$ cat src/rtl/arith_add_and_div_32.sv
// Clocked 32-bit ADD / AND / signed DIV core with a packed 64-bit result.
// ADD and AND finish one cycle after Start; DIV is a 32-step restoring divider on
// operand magnitudes, with sign fix-up and divide-by-zero handling in a final cycle.
module arith_add_and_div_32 #(
  parameter int unsigned WIDTH     = 32,
  parameter int unsigned DIV_STEPS = 32
) (
  input  logic               Clock,
  input  logic               Clear,
  input  logic               Start,
  input  logic [1:0]         Op,
  input  logic [WIDTH-1:0]   Ain,
  input  logic [WIDTH-1:0]   Bin,
  input  logic               Cin,
  output logic [2*WIDTH-1:0] Zout,
  output logic               Cout,
  output logic               Busy,
  output logic               Done,
  output logic               DivZero
);

  localparam int unsigned CntW = $clog2(DIV_STEPS + 1);

  typedef enum logic [0:0] {StIdle, StDiv} state_e;

  state_e             state_q, state_d;
  logic [CntW-1:0]    cnt_q, cnt_d;
  logic [WIDTH-1:0]   rem_q, rem_d;
  logic [WIDTH-1:0]   quo_q, quo_d;
  logic [WIDTH-1:0]   dvs_q, dvs_d;
  logic [WIDTH-1:0]   dvd_q, dvd_d;   // raw dividend, returned as remainder on divide-by-zero
  logic               q_neg_q, q_neg_d;
  logic               r_neg_q, r_neg_d;
  logic               dz_q, dz_d;
  logic [2*WIDTH-1:0] zout_q, zout_d;
  logic               cout_q, cout_d;
  logic               done_q, done_d;
  logic               divzero_q, divzero_d;

  logic [WIDTH:0]     sum;
  logic [WIDTH-1:0]   a_abs, b_abs;
  logic [WIDTH:0]     shift, trial;
  logic [WIDTH-1:0]   quo_fix, rem_fix;

  // Fixed datapath pieces shared by the decode and the divider step
  always_comb begin
    sum     = {1'b0, Ain} + {1'b0, Bin} + {{WIDTH{1'b0}}, Cin};
    a_abs   = Ain[WIDTH-1] ? (~Ain + 1'b1) : Ain;
    b_abs   = Bin[WIDTH-1] ? (~Bin + 1'b1) : Bin;
    shift   = {rem_q, quo_q[WIDTH-1]};
    trial   = shift - {1'b0, dvs_q};
    quo_fix = q_neg_q ? (~quo_q + 1'b1) : quo_q;
    rem_fix = r_neg_q ? (~rem_q + 1'b1) : rem_q;
  end

  // Next-state: op decode in idle, one quotient bit per cycle while dividing, then fix-up
  always_comb begin
    state_d   = state_q;
    cnt_d     = cnt_q;
    rem_d     = rem_q;
    quo_d     = quo_q;
    dvs_d     = dvs_q;
    dvd_d     = dvd_q;
    q_neg_d   = q_neg_q;
    r_neg_d   = r_neg_q;
    dz_d      = dz_q;
    zout_d    = zout_q;
    cout_d    = cout_q;
    done_d    = 1'b0;
    divzero_d = divzero_q;

    unique case (state_q)
      StIdle: begin
        if (Start) begin
          unique case (Op)
            2'b00: begin
              zout_d    = {{WIDTH{1'b0}}, sum[WIDTH-1:0]};
              cout_d    = sum[WIDTH];
              done_d    = 1'b1;
              divzero_d = 1'b0;
            end
            2'b01: begin
              zout_d    = {{WIDTH{1'b0}}, Ain & Bin};
              cout_d    = 1'b0;
              done_d    = 1'b1;
              divzero_d = 1'b0;
            end
            2'b10: begin
              state_d = StDiv;
              cnt_d   = '0;
              rem_d   = '0;
              quo_d   = a_abs;
              dvs_d   = b_abs;
              dvd_d   = Ain;
              q_neg_d = Ain[WIDTH-1] ^ Bin[WIDTH-1];
              r_neg_d = Ain[WIDTH-1];
              dz_d    = (Bin == '0);
            end
            default: begin
              zout_d    = '0;
              cout_d    = 1'b0;
              done_d    = 1'b1;
              divzero_d = 1'b0;
            end
          endcase
        end
      end
      StDiv: begin
        if (cnt_q != CntW'(DIV_STEPS)) begin
          // trial MSB set means the shifted remainder was below the divisor: restore
          if (trial[WIDTH]) begin
            rem_d = shift[WIDTH-1:0];
            quo_d = {quo_q[WIDTH-2:0], 1'b0};
          end else begin
            rem_d = trial[WIDTH-1:0];
            quo_d = {quo_q[WIDTH-2:0], 1'b1};
          end
          cnt_d = cnt_q + 1'b1;
        end else begin
          state_d   = StIdle;
          done_d    = 1'b1;
          cout_d    = 1'b0;
          divzero_d = dz_q;
          zout_d    = dz_q ? {dvd_q, {WIDTH{1'b1}}} : {rem_fix, quo_fix};
        end
      end
      default: state_d = StIdle;
    endcase
  end

  // State and result registers; Clear aborts any division without producing a result
  always_ff @(posedge Clock or posedge Clear) begin
    if (Clear) begin
      state_q   <= StIdle;
      cnt_q     <= '0;
      rem_q     <= '0;
      quo_q     <= '0;
      dvs_q     <= '0;
      dvd_q     <= '0;
      q_neg_q   <= 1'b0;
      r_neg_q   <= 1'b0;
      dz_q      <= 1'b0;
      zout_q    <= '0;
      cout_q    <= 1'b0;
      done_q    <= 1'b0;
      divzero_q <= 1'b0;
    end else begin
      state_q   <= state_d;
      cnt_q     <= cnt_d;
      rem_q     <= rem_d;
      quo_q     <= quo_d;
      dvs_q     <= dvs_d;
      dvd_q     <= dvd_d;
      q_neg_q   <= q_neg_d;
      r_neg_q   <= r_neg_d;
      dz_q      <= dz_d;
      zout_q    <= zout_d;
      cout_q    <= cout_d;
      done_q    <= done_d;
      divzero_q <= divzero_d;
    end
  end

  assign Zout    = zout_q;
  assign Cout    = cout_q;
  assign Busy    = (state_q == StDiv);
  assign Done    = done_q;
  assign DivZero = divzero_q;

endmodule

$ cat config.mk
export PLATFORM = ihp-sg13g2
export DESIGN_NAME = arith_add_and_div_32
export DESIGN_NICKNAME = d
export VERILOG_FILES = /design/src/rtl/arith_add_and_div_32.sv
export SDC_FILE = /design/constraint.sdc
export NUM_CORES = 1
export LEC_CHECK = 0
export BUFFER_PORTS_ARGS = -buffer_cell sg13g2_buf_2
export CAP_MARGIN = 25
export CORE_MARGIN = 17
export CORE_UTILIZATION = 35
export DETAILED_ROUTE_END_ITERATION = 6
export PLACE_DENSITY = 0.51
export SLEW_MARGIN = 10
export SYNTH_ARGS = -nofsm -noshare
export SYNTH_HDL_FRONTEND = slang
export SYNTH_SLANG_ARGS = --single-unit
$ cat constraint.sdc
create_clock -name Clock -period 6.19 [get_ports Clock]
set_input_delay 0.9285 -clock Clock [delete_from_list [all_inputs] [get_ports Clock]]
set_output_delay 0.9285 -clock Clock [all_outputs]
set_load 0.01 [all_outputs]
=== Word-level counts from Yosys, hierarchy flattened ===
Cells that the tools add are included.

* Logic and storage cells: 80
* Output and inout bits: 68
* Memory bits (writable): 0
* Latch bits: 0
* Register bits after elaboration: 205
* Input port bits: 70
* Bits in read-only memories: 0
* Memories: 0

* Bitwise operators: 7
* Reductions and logical operators: 5
* Eq/ne operators: 8
* Divide/modulo/power cells: 0
* Shift operators: 0
* Magnitude comparators: 0
* Mux-type cells: 39
* Multiply operators: 0
* Add/subtract/negate cells: 8

{| class="wikitable"
|+ Operator list
! kind !! count
|-
| 2-to-1 mux 32 bit || 11
|-
| 2-to-1 mux 64 bit || 3
|-
| case mux 64 bit (3 select lines) || 1
|-
| adder 32 x 1 -> 32 bit, second input constant || 4
|-
| NOT 32 bit || 4
|-
| case mux 32 bit (2 select lines) || 2
|-
| case mux 64 bit (2 select lines) || 1
|-
| adder 32 x 32 -> 33 bit || 1
|-
| adder 33 x 1 -> 33 bit || 1
|-
| subtractor 33 x 32 -> 33 bit || 1
|-
| AND 32 bit || 1
|-
| logical NOT 32 bit || 1
|-
| 2-to-1 mux 6 bit || 3
|-
| 2-to-1 mux 1 bit || 12
|-
| case mux 6 bit (2 select lines) || 1
|-
| case mux 1 bit (2 select lines) || 5
|-
| AND reduction 3 bit || 3
|-
| adder 6 x 1 -> 6 bit, second input constant || 1
|-
| != test 2 bit, second input constant || 3
|-
| != test 6 bit, second input constant || 1
|-
| != test 2 x 1 -> 1 bit, second input constant || 2
|-
| == test 2 x 1 -> 1 bit, second input constant || 1
|-
| == test 2 bit, second input constant || 1
|-
| logical NOT 2 bit || 1
|-
| 2 further kinds || 2
|}

=== Depth between registers and ports, before layout ===
* Word-level depth: 6
* Gate-level depth with buffers: 22
* Gate-level depth less buffers: 13

=== Worst setup path before layout ===
Ideal clock, no wire load.

* Path type: input to register
* From: input port Ain[1]
* To: register quo_q[28]
* Required time: 6.068 ns
* Data arrival time: 2.968 ns
* Path slack: 3.100 ns
* Cell stages on the path: 17
* Buffers on the path: 4
* Setup time: 0.122 ns
* Cells stage by stage: buf_4 -> nor4_2 -> nand4_1 -> or4_1 -> nand2b_2 -> or4_1 -> buf_2 -> or3_1 -> buf_4 -> or3_1 -> buf_4 -> or4_1 -> nand2b_2 -> nand2_2 -> xor2_1 -> o21ai_1 -> mux2_1

* Longest elaborated chain between the ends: 6

{| class="wikitable"
|+ Ends and longest elaborated chain
! element !! line !! RTL
|-
| start, declared || 12 || <nowiki>input logic [WIDTH-1:0] Ain,</nowiki>
|-
| NOT 32 bit || 48 || <nowiki>a_abs = Ain[WIDTH-1] ? (~Ain + 1'b1) : Ain;</nowiki>
|-
| adder 32 x 1 -> 32 bit || 48 ||
|-
| 2-to-1 mux 32 bit || 48 ||
|-
| 2-to-1 mux 32 bit || 75 || <nowiki>unique case (Op)</nowiki>
|-
| 2-to-1 mux 32 bit || 74 || <nowiki>if (Start) begin</nowiki>
|-
| case mux 32 bit (2 select lines) || 72 || <nowiki>unique case (state_q)</nowiki>
|-
| end signal, assigned || 151 || <nowiki>quo_q <= quo_d;</nowiki>
|-
| end, declared || 29 || <nowiki>logic [WIDTH-1:0] quo_q, quo_d;</nowiki>
|}

Every way passes these cells. The select of a mux whose other input is x is not followed.
A chain may end at the register's enable or synchronous reset.

=== Worst setup path in the final report ===
* From: input port Bin[0]
* To: register zout_q[27], in the netlist Zout[27]

* Longest elaborated chain between the ends: 5

{| class="wikitable"
|+ Ends and longest elaborated chain
! element !! line !! RTL
|-
| start, declared || 13 || <nowiki>input logic [WIDTH-1:0] Bin,</nowiki>
|-
| adder 32 x 32 -> 33 bit || 47 || <nowiki>sum = {1'b0, Ain} + {1'b0, Bin} + {{WIDTH{1'b0}}, Cin};</nowiki>
|-
| adder 33 x 1 -> 33 bit || 47 ||
|-
| case mux 64 bit (3 select lines) || 75 ||
|-
| 2-to-1 mux 64 bit || 74 ||
|-
| case mux 64 bit (2 select lines) || 72 ||
|-
| end signal, assigned || 157 || <nowiki>zout_q <= zout_d;</nowiki>
|-
| end, declared || 35 || <nowiki>logic [2*WIDTH-1:0] zout_q, zout_d;</nowiki>
|}

Every way passes these cells. The select of a mux whose other input is x is not followed.

==> flow_summary.yaml <==
status:
  outcome: "completed"
drt:
  vias: 14900
  dr.first_iter.drc_count: 944
  detailedRoute.firstPassIterationCount: 6
  vias_per_cell: 6.80
  route.detailed.drc: 0
  drt_wl_total_um: 73100
  route.detailed.wl_per_inst_um: 33.4
  drt.antenna.violating_nets: 0
die:
  dieArea_sq_um: 103000
  num_tap_cells: 0
  coreArea_sq_um: 81200
  row_count: 75
  die_x_um: 321
  design.portCount: 138
  initial_core_util_pct: 35.5
  fp.dieH_um: 321
sta:
  setup_violations: 0
  drv_fanout: 0
  grt_setup_unrepaired: "no"
  maximum_operating_frequency_ghz: 0.281
  maxSlewHeadroom_pct: 76.3
  report.final.slew_viol_count: 0
  fin_worst_hold_slack_ps: 282
  max_slew.worst_pin.slew_ps: 593
  post-route-min-period_ps: 3560
  finalSetupTns_ps: 0
  skew_ps: 9.50
  final_hold_viol_count: 0
  final_min_period_over_clock_period_pct: 57.5
global_routing:
  grt_remaining_overflow: 0
  grt.total_usage_pct: 9.05
  antenna_found_initial: 0
  grt_pass1_wl_um: 108000
  via_count_of_the_first_global_routing_pass: 14700
  grt_start_max_net_pins: 9
synthesis:
  yosysWarnings: 1
  synth.lib_cells_used.distinct: 37
  yosys.area.top_type: "sg13g2_dfrbpq_1"
  synth_area_sq_um: 28800
  synth.yosys.seq_area_share_pct: 34.7
  yosys_register_bits: 204
  yosys.cell_count.top_type: "sg13g2_o21ai_1"
  yosys-top-cells-area: "sg13g2_dfrbpq_1 (35%), sg13g2_o21ai_1 (8.9%), sg13g2_nand2_1 (5.9%), sg13g2_xnor2_1 (5.7%), sg13g2_buf_1 (5.4%)"
  postSynthAreaPerCell_sq_um: 13.5
  postSynthNetCount: 2210
  synth_largest_type_area_fraction_pct: 34.7
  synthesis.instances: 2140
  synth_top_cells_by_count: "sg13g2_o21ai_1 (282), sg13g2_nand2_1 (235), sg13g2_buf_1 (215)"
  synth_ff_type: "sg13g2_dfrbpq_1"
worst_setup_path:
  r2r_setup_slack_ps: 2820
  r2r_start: "rem_q[1]"
  crit_path_end_kind: "flop"
  startpoint_type: "primary input"
  crit_path_top_delay_cell: "sg13g2_a221oi_1"
  path_depth: 15
  ws_path_type: "primary input to flop"
  crit_fanout: 7
  worstPathBufferInverterCount: 2
  critical-path-top-delay-family: "compound AO/OA/AOI/OAI gates"
  cp_cell_sequence: "buf_2 -> buf_1 -> a21oi_1 -> or3_1 -> a221oi_1 -> or3_1 -> a221oi_1 -> nand3b_1 -> a221oi_1 -> a21oi_1 -> o21ai_1 -> a21oi_2 -> xnor2_1 -> a221oi_1 -> a221oi_1"
  critical_path.startpoint: "Bin[0]"
  crit_required_ps: 6290
  max_stage_delay_ps: 390
  r2r.worst_path.cells: 16
  cp_dominant_cell_by_count: "sg13g2_a221oi_1"
  cp_data_arrival_time_ps: 3660
pwr:
  cellPowerDensity_nw_per_um2: 241
  irDropWorstVdd_mv: 4.12
  power.static_leakage_nw: 3320
layout:
  antennaDiodeCount: 0
  fillCellCount: 5306
  layout.nets: 2256
  synthToLayoutAreaGrowth_pct: 4.80
  layout-drive-gt1-share_pct: 8.69
clock_network:
  tritoncts: "built"
  post_cts_setup_bufs: 0
  cts-htree-levels: 2
  hold_buffers: 0
  clkTransAtPathRegs_ps: 30
  cts_inserted_buffers: 31
  clock_sink_count: 204
  ctsLongestPathBuffers: 3
  worst_skew_pair.late_latency_ps: 260
  root_buffer: "sg13g2_buf_16"
  cts-resized-gates: 0
placement:
  port-buffer-count: 137
  place_congestion: 0.500
  dp_hpwl_um: 58500
hold_path:
  hold_depth: 2
  hold_start: "rem_q[4]"
  min_path_type: "flop to flop"
run:
  drv_cap: 0
-- routing by layer --
metal / vias up / global-route usage, % / wire [um] / part of all wire, %
Metal5: - / 0 / 35 / 0.048
Metal4: 6 / 0.408 / 2640 / 3.6
Metal3: 387 / 15.2 / 34000 / 47
Metal2: 7030 / 21.2 / 36400 / 50
Metal1: 7439 / - / - / -
-- cell usage in the layout, fill, tap and decap left out, drive strengths merged --
cell type and n:
buf 346, o21ai 282, nand2 238, dfrbpq 204
nor2 135, a21oi 125, xnor2 114, xor2 83
inv 80, nand3 74, a22oi 64, nor3 56
nand2b 54, a221oi 42, nor2b 42, a21o 40
or2 38, mux2 30, and2 29, nand4 28
or3 25, nor4 24, and3 13, or4 10
nand3b 8, and4 3
-- cell type report --
cell class | count | area, sq um | share of cell area (%)
timing repair buffer | 313 | 2520 | 8.35
sequential | 204 | 9990 | 33.1
clock inverter | 1 | 10.9 | 0.0361
clock buffer | 33 | 1500 | 4.96
inverter | 79 | 432 | 1.43
multi-input combinational | 1557 | 15700 | 52.1
-- state kept, by name (all words and copies together), names as in the netlist --
name	cells
Cout	1
DivZero	1
Busy	1
quo_q	32
dvd_q	32
dz_q	1
dvs_q	32
Zout	64
cnt_q	6
q_neg_q	1
Done	1
rem_q	32
-- logic make-up (layout without fill, tap and decap cells) --
logic type	after synthesis	after routing	synth area share, %
XOR/XNOR	197	197	9.93
buffers and inverters	379	426	10.7
AO/OA/AOI/OAI	553	553	19.1
AND/OR/NAND/NOR	777	777	23.7
multiplexers	30	30	1.89
flip-flops	204	204	34.7
-- stage by stage --
step	utilization [%]	worst slack (ps)	instance area (sq um)	total power (W)	instances
finish	37.2	2630	30200	0.00727	2187
global route	37.2	2420	30200	0.00773	2187
CTS	37.2	2700	30200	0.00729	2187
detailed placement	35.3	2400	28700	0.00607	2153
global placement	35.3	2460	28700	0.00603	2153
floorplan	-	1600	28800	0.00538	2140
-- tightest hold or removal path, delay by kind of cell (launching register included) --
kind / cells / cell delay [ps]
AO/OA/AOI/OAI: 1 / 40
flip-flops: 1 / 170
AND/OR/NAND/NOR: 1 / 40
-- final timing paths --
| check | to |
|---|---|
| worst max-delay path | Zout[27] |
| worst min-delay path | rem_q[4] |
| worst max register to register | rem_q[14] |
| worst min register to register | rem_q[4] |
| max in group asynchronous | dvd_q[5] |
| min in group asynchronous | dvs_q[21] |
-- power by group --
part	switching, W	internal [W]
combinational	0.00169	0.00127
clock	0.000432	0.000777
sequential	0.000413	0.00269
(Power assumes the default switching activity.)
